$ cat src/rtl/rs_pkg.sv
// Shared definitions for the reservation-station allocator.
package rs_pkg;

   // Station class encoding
   typedef enum logic [0:0] {
      RS_ALU    = 1'b0,
      RS_BRANCH = 1'b1
   } rs_class_e;

   localparam int RS_NUM_CLASSES = 2;
   localparam int RS_ENTRIES     = 8;

endpackage

$ cat src/rtl/rs_allocator_rr_free_picker.sv
// Round-robin free-entry finder: first non-busy entry at or above ptr_i, wrapping.
module rr_free_picker
   import rs_pkg::*;
#(
   parameter int ENTRIES = RS_ENTRIES,
   parameter int IDX_W   = $clog2(ENTRIES)
) (
   input  logic [ENTRIES-1:0] busy_i,
   input  logic [IDX_W-1:0]   ptr_i,
   output logic               found_o,
   output logic [IDX_W-1:0]   index_o,
   output logic [ENTRIES-1:0] onehot_o
);

   logic [ENTRIES-1:0] free_rot;
   logic [IDX_W-1:0]   off;
   logic [IDX_W:0]     pos;

   // Rotate the free mask so ptr_i lands at bit 0, priority-find, then rotate back
   always_comb begin
      free_rot = '0;
      for (int k = 0; k < ENTRIES; k++) begin
         logic [IDX_W:0] s;
         s = {1'b0, ptr_i} + (IDX_W+1)'(k);
         if (s >= (IDX_W+1)'(ENTRIES)) s = s - (IDX_W+1)'(ENTRIES);
         free_rot[k] = ~busy_i[s[IDX_W-1:0]];
      end
      found_o = 1'b0;
      off     = '0;
      for (int k = ENTRIES-1; k >= 0; k--) begin
         if (free_rot[k]) begin
            found_o = 1'b1;
            off     = IDX_W'(k);
         end
      end
      pos = {1'b0, off} + {1'b0, ptr_i};
      if (pos >= (IDX_W+1)'(ENTRIES)) pos = pos - (IDX_W+1)'(ENTRIES);
      index_o  = pos[IDX_W-1:0];
      onehot_o = '0;
      if (found_o) onehot_o[index_o] = 1'b1;
   end

endmodule

$ cat src/rtl/rs_allocator.sv
// Reservation-station entry allocator: per-class busy bits, round-robin grant,
// multi-hot release on issue, global clear on flush.
module rs_allocator
   import rs_pkg::*;
#(
   parameter int NUM_CLASSES = RS_NUM_CLASSES,
   parameter int ENTRIES     = RS_ENTRIES,
   parameter int CLASS_W     = (NUM_CLASSES > 1) ? $clog2(NUM_CLASSES) : 1,
   parameter int IDX_W       = $clog2(ENTRIES),
   parameter int CNT_W       = $clog2(ENTRIES+1)
) (
   input  logic                           clk,
   input  logic                           reset,
   input  logic                           dispatchValid,
   input  logic [CLASS_W-1:0]             dispatchClass,
   output logic                           dispatchReady,
   output logic                           grantValid,
   output logic [IDX_W-1:0]               grantIndex,
   output logic [ENTRIES-1:0]             grantOneHot,
   input  logic [NUM_CLASSES*ENTRIES-1:0] issueFree,
   input  logic                           flush,
   output logic [NUM_CLASSES*ENTRIES-1:0] busyVector,
   output logic [NUM_CLASSES*CNT_W-1:0]   freeCount,
   output logic [NUM_CLASSES-1:0]         classFull
);

   logic [NUM_CLASSES*ENTRIES-1:0]          busy_q, busy_d;
   logic [NUM_CLASSES-1:0][IDX_W-1:0]       ptr_q, ptr_d;
   logic [NUM_CLASSES-1:0][CNT_W-1:0]       cnt_q, cnt_d;
   logic [NUM_CLASSES-1:0]                  full_q, full_d;

   logic [NUM_CLASSES-1:0]                  pick_found;
   logic [NUM_CLASSES-1:0][IDX_W-1:0]       pick_idx;
   logic [NUM_CLASSES-1:0][ENTRIES-1:0]     pick_oh;

   logic                                    sel_hit, sel_full, sel_found;
   logic [IDX_W-1:0]                        sel_idx;
   logic [ENTRIES-1:0]                      sel_oh;

   // Mux the requested class's picker result; out-of-range classes never hit
   always_comb begin
      sel_hit   = 1'b0;
      sel_full  = 1'b0;
      sel_found = 1'b0;
      sel_idx   = '0;
      sel_oh    = '0;
      for (int c = 0; c < NUM_CLASSES; c++) begin
         if (dispatchClass == CLASS_W'(c)) begin
            sel_hit   = 1'b1;
            sel_full  = full_q[c];
            sel_found = pick_found[c];
            sel_idx   = pick_idx[c];
            sel_oh    = pick_oh[c];
         end
      end
   end

   assign dispatchReady = sel_hit & ~sel_full & sel_found & ~reset;
   assign grantValid    = dispatchValid & dispatchReady;
   assign grantIndex    = grantValid ? sel_idx : '0;
   assign grantOneHot   = grantValid ? sel_oh  : '0;

   for (genvar c = 0; c < NUM_CLASSES; c++) begin : g_cls
      logic               grant_c;
      logic [ENTRIES-1:0] b_d;
      logic [IDX_W-1:0]   p_d;
      logic [CNT_W-1:0]   n_d;

      rr_free_picker #(.ENTRIES(ENTRIES), .IDX_W(IDX_W)) u_pick (
         .busy_i   (busy_q[c*ENTRIES +: ENTRIES]),
         .ptr_i    (ptr_q[c]),
         .found_o  (pick_found[c]),
         .index_o  (pick_idx[c]),
         .onehot_o (pick_oh[c])
      );

      assign grant_c = grantValid & (dispatchClass == CLASS_W'(c));

      // Next busy/pointer for this class; flush wins, then set-on-grant | clear-on-free
      always_comb begin
         b_d = (busy_q[c*ENTRIES +: ENTRIES] & ~issueFree[c*ENTRIES +: ENTRIES])
             | (grant_c ? pick_oh[c] : '0);
         p_d = ptr_q[c];
         if (grant_c) begin
            if (pick_idx[c] == IDX_W'(ENTRIES-1)) p_d = '0;
            else                                  p_d = pick_idx[c] + 1'b1;
         end
         if (flush) begin
            b_d = '0;
            p_d = '0;
         end
         n_d = CNT_W'(ENTRIES);
         for (int i = 0; i < ENTRIES; i++) n_d = n_d - CNT_W'(b_d[i]);
      end

      assign busy_d[c*ENTRIES +: ENTRIES] = b_d;
      assign ptr_d[c]  = p_d;
      assign cnt_d[c]  = n_d;
      assign full_d[c] = (n_d == '0);
   end

   // State registers; free count and full flag derive from next-state busy
   always_ff @(posedge clk) begin
      if (reset) begin
         busy_q <= '0;
         ptr_q  <= '0;
         for (int c = 0; c < NUM_CLASSES; c++) cnt_q[c] <= CNT_W'(ENTRIES);
         full_q <= '0;
      end else begin
         busy_q <= busy_d;
         ptr_q  <= ptr_d;
         cnt_q  <= cnt_d;
         full_q <= full_d;
      end
   end

   assign busyVector = busy_q;
   assign freeCount  = cnt_q;
   assign classFull  = full_q;

endmodule

$ cat config.mk
export PLATFORM = asap7
export DESIGN_NAME = rs_allocator
export DESIGN_NICKNAME = d
export VERILOG_FILES = /design/src/rtl/rs_pkg.sv /design/src/rtl/rs_allocator_rr_free_picker.sv /design/src/rtl/rs_allocator.sv
export SDC_FILE = /design/constraint.sdc
export NUM_CORES = 1
export LEC_CHECK = 0
export BUFFER_PORTS_ARGS = -buffer_cell BUFx2_ASAP7_75t_R
export CORE_UTILIZATION = 45
export CORNER = BC
export DETAILED_ROUTE_END_ITERATION = 12
export PLACE_DENSITY_LB_ADDON = 0.08
export SLEW_MARGIN = 20
export SYNTH_ARGS = -nofsm -noshare
export SYNTH_HDL_FRONTEND = slang
export SYNTH_HIERARCHICAL = 1
export SYNTH_MINIMUM_KEEP_SIZE = 0
export SYNTH_SLANG_ARGS = --single-unit
export TNS_END_PERCENT = 30
$ cat constraint.sdc
# times in ps, capacitances in fF
create_clock -name clk -period 620 [get_ports clk]
set_clock_uncertainty 5 [all_clocks]
set_input_delay 124 -clock clk [delete_from_list [all_inputs] [get_ports clk]]
set_output_delay 124 -clock clk [all_outputs]
set_load 10 [all_outputs]
==> key figures, run 1 <==
Pwr
  – P per Cell Area: 3110 nW/um^2
  – Net Sw Frac: 0.283
  – Flop pwr share: 0.402
  – VDD IR max: 0.00168 V
  – Power Internal: roughly 0.00014 W
  – Clock power share: 0.385
  – P_sw: 0.0000558 W
  – Comb power frac: 0.213
  – P_leak: 44.9 nW
  – Tot Pwr: 0.000197 W

Route
  – Residual DRC: 0
  – Vias/cell: 7.02
  – M3 Wirelength: 700 um
  – Routed WL per cell: 1.98 um
  – Post-route ant nets: 0
  – Detailed Route WL: 1250 um
  – M4 wire len: 53 um
  – Initial DRC count: 107
  – WL M2: 458 um
  – Detailed Routing Iterations Pass 1: 3
  – Vias: 4438

Timing
  – RSZ-0062 raised after global routing: no
  – Slew Limit Headroom: 0.603
  – FMAX: 1740 MHz
  – Final Max Tran Viols: 0
  – Slew @ Worst Pin: ~130 ps
  – Final min period: 574 ps
  – Final setup TNS: 0 ps
  – # setup viols final: 0
  – Fin crit share: 0.926
  – Final hold vios: 0

CTS
  – CTS Sinks: 32
  – Clock-pin slew of the registers on the worst-case setup and hold paths: 17 ps
  – Htree depth: 2
  – CTS tree: built
  – CTS buffer count: 5
  – Cts hold-fix bufs: 0
  – Clock Tree Buf Depth: 2
  – Root Driver: BUFx4
  – Clock latency on the worst-skew pair: approximately 41 ps

Finish
  – Antenna Cells: 0
  – Synth-to-layout area growth: 11.2%
  – Fraction of layout cells with a size suffix above 1: 0.427
  – Finished Cell Area: 63.4 um^2
  – Multi-input logic area: between 40 and 50 um^2
  – Filler Cell Count: 731
  – Reg area: 9.33 um^2
  – Final Util: 0.512
  – Nets: a little under 600

Place
  – Placed Area: 62.0 um^2
  – RePlAce Congestion: just over 0.5
  – Final HPWL DP: 1030 um
  – Number of port buffers: 59

Critical path
  – CP Capture Type: flop
  – Crit-path max FO: 29
  – Slowest CP cell: FAx1
  – Crit path max-delay family: compound AO/OA/AOI/OAI gates
  – Crit-path most repeated cell: AND2x2
  – CP peak stage delay: roughly 50 ps
  – WS Path Type: flop to flop
  – Critical Path AT: 603 ps
  – Crit path buffers/inverters: 4
  – Critical path cell sequence: INVx1 -> BUFx6f -> AND2x2 -> AO21x2 -> AOI221x1 -> AND2x2 -> AO33x2 -> OAI21x1 -> AO221x1 -> FAx1 -> XOR2x2 -> AND2x2 -> AO22x1 -> AND4x2 -> NAND2x1 -> AO21x1 -> FAx1 -> INVx1 -> AND2x2 -> FAx1 -> INVx1 -> OA211x2 -> XNOR2x1 -> AND2x2
  – Worst EP required: 649 ps
  – CP Launch Type: flop

Floorplanning
  – Area of the core: 124 um^2
  – Die X: 13.3 um
  – Top Ports: 60
  – Initial core utilization: 0.460
  – DIE HEIGHT: 13.3 um
  – Cell Rows: between 40 and 50
  – Area of the die: about 180 um^2

Outcome
  – Status: completed

Global route
  – Largest net degree at the start of global routing: 35
  – GRT Util Overall: 0.0881
  – Vias in the first global route: 4270
  – First-pass GRT wire length: roughly 2000 um
  – Grt ovf: 0

Min path
  – HP Class: flop to flop

Logic synthesis
  – Synth Instances: slightly below 500
  – Post-synthesis sequential area ratio: 0.164
  – Syn. warnings: 34
  – Flops & latches, synth: 32
  – Synth async-reset ratio: 0
  – Netlist cell types: 47
  – Post-Syn Area: 57.0 um^2
  – Syn Nets: 525
  – Syn Area/Cell: 0.115 um^2
  – Most used flip-flop cell after synthesis: DFFHQNx1

Job
  – Max-Cap Viols: 0
## power groups by stage
stage | sequential [W] | combinational [W] | clock [W]
5_1_grt | 0.0000792 | 0.0000440 | 0.0000789
3_3_place_gp | 0.0000820 | 0.0000420 | 0
2_1_floorplan | 0.0000820 | 0.0000365 | 0
3_5_place_dp | 0.0000821 | 0.0000420 | 0
6_report | 0.0000792 | 0.0000421 | 0.0000759
4_1_cts | 0.0000792 | 0.0000423 | 0.0000769
## repair_timing
action	4_1_cts	5_1_grt
gates resized for setup	0	0
setup buffers	2	0
endpoints found under the setup margin	5	0
## flip-flops by register name, indices dropped and copies added, names as in the netlist
| register | count |
|---|---|
| busyVector | 16 |
| classFull | 2 |
| freeCount | 8 |
| ptr_q | 6 |
## final timing paths
| path | start | to | slack (ps) | depth (start not counted) |
|---|---|---|---|---|
| worst max-delay path | ptr_q[3] | freeCount[6] | 46 | 24 |
| worst min-delay path | busyVector[3] | busyVector[3] | 50 | 2 |
| worst max register to register | ptr_q[3] | freeCount[6] | 46 | 24 |
| worst min register to register | busyVector[3] | busyVector[3] | 50 | 2 |
## area by class of cell
type | count | share of cell area
multi-input combinational | 360 | 0.653
inverter | 79 | 0.0571
clock buffer | 8 | 0.0180
tap | 82 | 0.0377
timing repair buffer | 71 | 0.0872
sequential | 32 | 0.147
## cells in the final DEF, fill, tap and decap left out, types with 4 or more instances in the layout
cell type / instances
AND2x2: 59
AND3x1: 12
AND3x2: 4
AND4x1: 12
AND4x2: 4
AO21x1: 22
AO22x1: 12
AOI211x1: 12
AOI221x1: 6
AOI22x1: 11
BUFx2: 60
BUFx3: 9
BUFx4: 5
DFFHQNx1: 32
FAx1: 8
INVx1: 73
NAND2x1: 35
NOR2x1: 16
NOR3x1: 11
OA211x2: 29
OA21x2: 7
OA31x2: 4
OAI21x1: 7
OR2x2: 10
OR3x1: 28
XNOR2x2: 12
XOR2x2: 6
## tightest hold or removal path: cells and delay by family (launching register included)
| kind | cells | cell delay [ps] |
|---|---|---|
| AOI/OAI and AO/OA | 1 | 12 |
| DFF | 1 | 38 |
| and+or+nand+nor | 1 | 17 |
## through the flow
step | setup WS (ps) | instances | hold WS (ps)
2_1_floorplan | 6.99 | 496 | 47.5
3_3_place_gp | 5.52 | 622 | 49.1
3_5_place_dp | -2.75 | 622 | 49.4
4_1_cts | 47.0 | 632 | 50.6
5_1_grt | 27.2 | 632 | 52.8
6_report | 45.7 | 632 | 50.3
## layer usage
metal	share of wire	GRT usage	vias to the layer above
M1	-	-	1802
M2	0.37	0.179	2400
M3	0.56	0.209	187
M4	0.042	0.0110	49
M5	0.032	0.0226	0
M6	0	0	0
M7	0	0	-
## synthesized netlist by cell type (all sizes together), types with 12 or more instances
cell | number | area share
INV | 79 | 0.063
AND2 | 59 | 0.091
NAND2 | 38 | 0.061
DFFHQN | 32 | 0.16
OA211 | 29 | 0.059
OR3 | 28 | 0.043
BUF | 25 | 0.047
AO21 | 24 | 0.037
NOR2 | 18 | 0.030
AND3 | 16 | 0.026
AND4 | 16 | 0.030
AO22 | 15 | 0.035
XNOR2 | 14 | 0.040
AOI211 | 12 | 0.037
## cells by family after synthesis
group / count (synthesis) / share of synthesized area
compound gates: 127 / 0.293
buf+inv: 104 / 0.111
simple gates: 204 / 0.345
xor+xnor: 20 / 0.0568
flops: 32 / 0.164
fa+ha+maj: 9 / 0.0310
Power figures use the tool's default switching activity.
==> run 2, diff against run 1 <==
--- a/config.mk
+++ b/config.mk
@@ -5,8 +5,9 @@
 export SDC_FILE = /design/constraint.sdc
 export NUM_CORES = 1
 export LEC_CHECK = 0
+export ABC_AREA = 1
 export BUFFER_PORTS_ARGS = -buffer_cell BUFx2_ASAP7_75t_R
-export CORE_UTILIZATION = 45
+export CORE_UTILIZATION = 48
 export CORNER = BC
 export DETAILED_ROUTE_END_ITERATION = 12
 export PLACE_DENSITY_LB_ADDON = 0.08
==> run 2 against run 1 <==
Compared with the run above: routed wire length shrank 4.6%; total power rose by 0.70%; design area up 7.0%; final cell count grew 10%; critical path depth down 6; sequential power about the same; flip-flop and latch count did not move; sequential share of layout area shrank 0.96 points; via count is 0.83% higher; synthesized area is 7.1% higher; setup slack improved by 0.57 ps.
==> key figures, run 2 <==
Logic synthesis
  – Synth area leaders: DFFHQNx1 (15%), NAND2x1 (11%), OAI21x1 (11%)
  – Post-synthesis sequential area ratio: 0.153
  – Syn Nets: 583
  – Top cell type's share of synthesized area: 0.153
  – Syn Area/Cell: about 0.11 um^2
  – Post-Syn Area: approximately 61 um^2
  – Leading area contributor after synthesis: DFFHQNx1
  – Most used flip-flop cell after synthesis: DFFHQNx1
  – Netlist cell types: 41
  – Syn. warnings: 34
  – Synth Instances: 554
  – Synth top cells by count: INVx1 (97), NAND2x1 (78), NOR2x1 (62), OAI21x1 (56), AOI21x1 (45)
  – Flops & latches, synth: 32
  – Top-count cell post-synth: INVx1
  – Synth async-reset ratio: 0

Critical path
  – Critical Path AT: ~440 ps
  – Worst EP required: 491 ps
  – Crit-path max FO: 11
  – R2r setup slk: roughly 47 ps
  – CP Launch Type: flop
  – CP Capture Type: primary output
  – WS Path Type: flop to primary output

Finish
  – Largest register FFs: 16
  – Antenna Cells: 0
  – Nets: around 640
  – Commonest cells after routing, fill and taps aside: INVx1 (94), NAND2x1 (76), NOR2x1 (62), BUFx2 (61), OAI21x1 (56)
  – Synth-to-layout area growth: 11.1%
  – Most common cell after layout, fill and taps aside: INVx1
  – Fraction of layout cells with a size suffix above 1: 0.317
  – Final Util: 0.545

Route
  – Vias: around 4500
  – Detailed Routing Iterations Pass 1: 4
  – Vias/cell: 6.41
  – Initial DRC count: 90
  – Detailed Route WL: between 1000 and 1500 um
  – Routed WL per cell: 1.71 um
  – Residual DRC: 0
  – Post-route ant nets: 0

Global route
  – Grt ovf: 0
  – Largest net degree at the start of global routing: 23
  – Vias in the first global route: 4244
  – GRT Util Overall: 0.0864
  – First-pass GRT wire length: roughly 2000 um

Timing
  – RSZ-0062 raised after global routing: no
  – Final setup TNS: 0 ps
  – Slew Limit Headroom: 0.675
  – Final hold vios: 0
  – Final min period: 574 ps
  – WHS: ~55 ps
  – Slew @ Worst Pin: 104 ps
  – # setup viols final: 0
  – Final Max Tran Viols: 0
  – FMAX: 1740 MHz
  – Fin crit share: 0.925

Floorplanning
  – Top Ports: 60
  – Area of the die: 176 um^2
  – Die X: 13.3 um
  – Cell Rows: about 40
  – DIE HEIGHT: 13.3 um
  – Area of the core: 124 um^2
  – Initial core utilization: 0.491

Job
  – Max-Cap Viols: 0

CTS
  – CTS buffer count: 5
  – Clock-pin slew of the registers on the worst-case setup and hold paths: 15 ps
  – Htree depth: 2
  – Root Driver: BUFx4
  – CTS Sinks: 32
  – Clock Tree Buf Depth: 2
  – Clock latency on the worst-skew pair: between 40 and 50 ps
  – CTS tree: built

Pwr
  – P_leak: about 47 nW
  – P per Cell Area: 2930 nW/um^2
  – VDD IR max: 0.00120 V

Outcome
  – Status: completed

Place
  – RePlAce Congestion: roughly 0.54
  – Final HPWL DP: 1030 um
  – Number of port buffers: 59

Min path
  – HP Class: flop to flop
## run 2: per-stage QoR
stage | power (W) | cells | worst slack (ps) | cell area (um^2)
2_1_floorplan | 0.000139 | 554 | -0.729 | 61.3
3_3_place_gp | 0.000146 | 687 | -1.13 | 66.7
3_5_place_dp | 0.000146 | 687 | -8.45 | 66.7
4_1_cts | 0.000200 | 698 | 45.0 | 67.8
5_1_grt | 0.000205 | 698 | 17.0 | 67.8
6_report | 0.000199 | 698 | 46.3 | 67.8
## run 2: logic make-up (layout without fill, tap and decap cells)
kind of cell    after synthesis  in the layout  share of synthesized area
xor+xnor                     20             20                     0.0528
fa+ha+maj                     8              8                     0.0268
compound gates              138            138                      0.265
flops                        32             32                      0.153
simple gates                227            227                      0.378
buf+inv                     129            191                      0.124
## run 2: repair_timing
action	CTS	global route
setup buffers	3	0
setup endpoints to repair	11	0
hold buffers	0	0
gates resized for setup	0	0
## run 2: worst paths after layout
check / start / end / cells past startpoint
worst max-delay path: ptr_q[0] / grantOneHot[7] / 18
worst min-delay path: busyVector[6] / busyVector[6] / 2
worst max register to register: ptr_q[3] / freeCount[5] / 27
worst min register to register: busyVector[6] / busyVector[6] / 2
## run 2: layout make-up
type / instances / area, um^2
clock buffer: 8 / 0.773
multi-input combinational: 393 / 44.4
fill: 717 / 56.6
inverter: 111 / 5.42
sequential: 32 / 9.33
tap: 82 / 2.39
timing repair buffer: 72 / 5.50
## run 2: power breakdown
| part | switching, W | internal (W) | total [W] | leakage [nW] |
|---|---|---|---|---|
| sequential | 0.000000288 | 0.0000792 | 0.0000795 | 5.20 |
| clock | 0.0000275 | 0.0000273 | 0.0000547 | 0.554 |
| combinational | 0.0000430 | 0.0000213 | 0.0000644 | 41.2 |
| total | 0.0000708 | 0.000128 | 0.000199 | 47.0 |
## run 2: metal layers
layer | vias to the layer above | routed length (um) | global-route usage
M1 | 1845 | - | -
M2 | 2407 | 480 | 0.203
M3 | 182 | 588 | 0.174
M4 | 41 | 90 | 0.0192
M5 | 0 | 36 | 0.0234
M6 | 0 | 0 | 0
M7 | - | 0 | 0
## run 2: worst max-delay path, stage by stage (launching register included)
cell and delay (ps):
DFFHQNx1 35, INVx1 28, BUFx6f 25, NOR2x1 14, XOR2x2 30, AND3x1 23
NOR2x1 14, AOI21x1 13, OAI21x1 13, NAND3x1 26, FAx1 21, XOR2x2 29
INVx1 9, NAND3x1 25, NAND2x2 16, NAND2x2 13, NOR3x1 15, AO22x1 22
BUFx2 26
==> run 3, diff against run 2 <==
--- a/config.mk
+++ b/config.mk
@@ -6,11 +6,12 @@
 export NUM_CORES = 1
 export LEC_CHECK = 0
 export ABC_AREA = 1
-export BUFFER_PORTS_ARGS = -buffer_cell BUFx2_ASAP7_75t_R
 export CORE_UTILIZATION = 48
 export CORNER = BC
 export DETAILED_ROUTE_END_ITERATION = 12
+export DONT_BUFFER_PORTS = 1
 export PLACE_DENSITY_LB_ADDON = 0.08
+export REMOVE_ABC_BUFFERS = 1
 export SLEW_MARGIN = 20
 export SYNTH_ARGS = -nofsm -noshare
 export SYNTH_HDL_FRONTEND = slang
==> run 3 against run 2 <==
Compared with the run above: total power fell by 2.6%; highest routed layer unchanged; critical endpoint is now grantOneHot[5]; non-clock buffer count fell by 35; critical path type unchanged; setup slack got worse by 8.0 ps; first-iteration DRC count fell by 8.9%; design area fell by 2.9%; via count fell by 3.1%; final cell count fell by 5.2%; critical path depth did not move; clock-buffer cell count fell by 1; worst hold slack got worse by 1.3 ps.
==> key figures, run 3 (same netlist as run 2, synthesis figures left out) <==
Finish
  – Commonest cells after routing, fill and taps aside: INVx1 (97), NAND2x1 (78), NOR2x1 (62), OAI21x1 (56), AOI21x1 (45)
  – Reg area: 9.33 um^2
  – Nets: 609
  – Multi-input logic area: 44.1 um^2
  – Filler Cell Count: 735
  – Antenna Cells: 0
  – Fraction of layout cells with a size suffix above 1: 0.264
  – Largest register FFs: 16
  – Synth-to-layout area growth: 7.81%
  – Final non-filler cell total: about 660
  – Most common cell after layout, fill and taps aside: INVx1
  – Finished Cell Area: roughly 66 um^2

Critical path
  – Critical Path AT: 453 ps
  – Crit-path max FO: 23
  – Worst EP required: just under 500 ps
  – WS Path Type: flop to primary output
  – CP Launch Type: flop
  – CP Capture Type: primary output

CTS
  – CTS tree: built
  – Clock latency on the worst-skew pair: 41 ps
  – Clock Tree Buf Depth: 2
  – CTS Sinks: 32
  – Cts hold-fix bufs: 0
  – Htree depth: 2
  – Clock-pin slew of the registers on the worst-case setup and hold paths: 15 ps
  – Root Driver: BUFx4
  – CTS buffer count: 5

Timing
  – Final hold vios: 0
  – Fin crit share: 0.938
  – RSZ-0062 raised after global routing: no
  – # setup viols final: 0
  – Final min period: 582 ps
  – Final Max Tran Viols: 0
  – FMAX: about 1700 MHz
  – Slew Limit Headroom: 0.668
  – Slew @ Worst Pin: around 110 ps

Route
  – Vias/cell: 6.55
  – Post-route ant nets: 0
  – Detailed Routing Iterations Pass 1: 4
  – Residual DRC: 0
  – Routed WL per cell: 1.82 um
  – Initial DRC count: 82
  – Vias: 4338
  – Detailed Route WL: 1210 um

Floorplanning
  – DIE HEIGHT: 13.3 um
  – Cell Rows: 41
  – Area of the core: 124 um^2
  – Top Ports: 60
  – Initial core utilization: 0.491
  – Area of the die: roughly 180 um^2
  – Die X: 13.3 um

Global route
  – Vias in the first global route: 4056
  – Grt ovf: 0
  – First-pass GRT wire length: 1940 um
  – Largest net degree at the start of global routing: 24
  – GRT Util Overall: 0.0849

Min path
  – HP Class: flop to flop

Place
  – DP Cell Count: 652
  – Number of port buffers: 0
  – Placed Area: 64.8 um^2
  – RePlAce Congestion: 0.573
  – Final HPWL DP: 1040 um

Job
  – Max-Cap Viols: 0

Pwr
  – P_leak: about 47 nW
  – P per Cell Area: 2940 nW/um^2
  – VDD IR max: 0.00140 V

Outcome
  – Status: completed
[run 3: cell types whose count changed in the layout (fill, tap and decap cells not counted), sizes merged]
cell  previous run  this run
BUF             80        44
[run 3: final timing paths]
path | startpoint | endpoint | slack, ps | cells past startpoint
setup / recovery | ptr_q[0] | grantOneHot[5] | 38 | 18
setup reg to reg | ptr_q[0] | freeCount[3] | 40 | 24
hold reg to reg | busyVector[6] | busyVector[6] | 53 | 2
hold / removal | busyVector[6] | busyVector[6] | 53 | 2
[run 3: per-layer routing]
layer	wire length [um]	up-vias	track usage
M1	-	1773	-
M2	497	2341	0.200
M3	586	187	0.170
M4	88	37	0.0237
M5	32	0	0.0190
M6	0	0	0
M7	0	-	0
[run 3: worst max-delay path, cell delays in order, from the launching register on]
cell      delay (ps)
DFFHQNx1          35
INVx1             18
BUFx3             40
NOR2x1            23
XOR2x2            32
AND3x1            25
NOR2x1            15
AOI21x1           12
OAI21x1           12
NAND3x1           20
FAx1              22
XOR2x2            29
INVx1              9
NAND3x1           26
NAND2x2           16
NAND2x2           13
NOR3x1            15
AO22x1            25
BUFx6f            18
[run 3: what timing repair did]
item,CTS,global route
endpoints found under the setup margin,3,0
resized for setup,0,0
setup buffers,3,0
[run 3: area by class of cell]
class,count,area share
clock buffers,7,0.0113
well taps,82,0.0363
flip-flops and latches,32,0.142
inverters,111,0.0818
multi-input cells,393,0.671
repair buffers,37,0.0581
[run 3: per-stage QoR]
step / power, W / setup slack (ps) / utilization / setup TNS, ps / hold slack, ps
global placement: 0.000141 / -1.57 / 0.521 / -1.57 / 52.5
CTS: 0.000195 / 38.2 / 0.529 / 0 / 53.5
finish: 0.000193 / 38.2 / 0.529 / 0 / 53.2
global route: 0.000199 / 12.6 / 0.529 / 0 / 54.8
detailed placement: 0.000142 / -11.8 / 0.521 / -25.7 / 53.2
floorplan: 0.000135 / -101 / - / -613 / 49.4
[run 3: power by group]
part / leakage (nW) / switching (W) / internal, W
clock network: 0.554 / 0.0000273 / 0.0000271
logic: 40.8 / 0.0000408 / 0.0000187
registers: 5.20 / 0.000000306 / 0.0000792
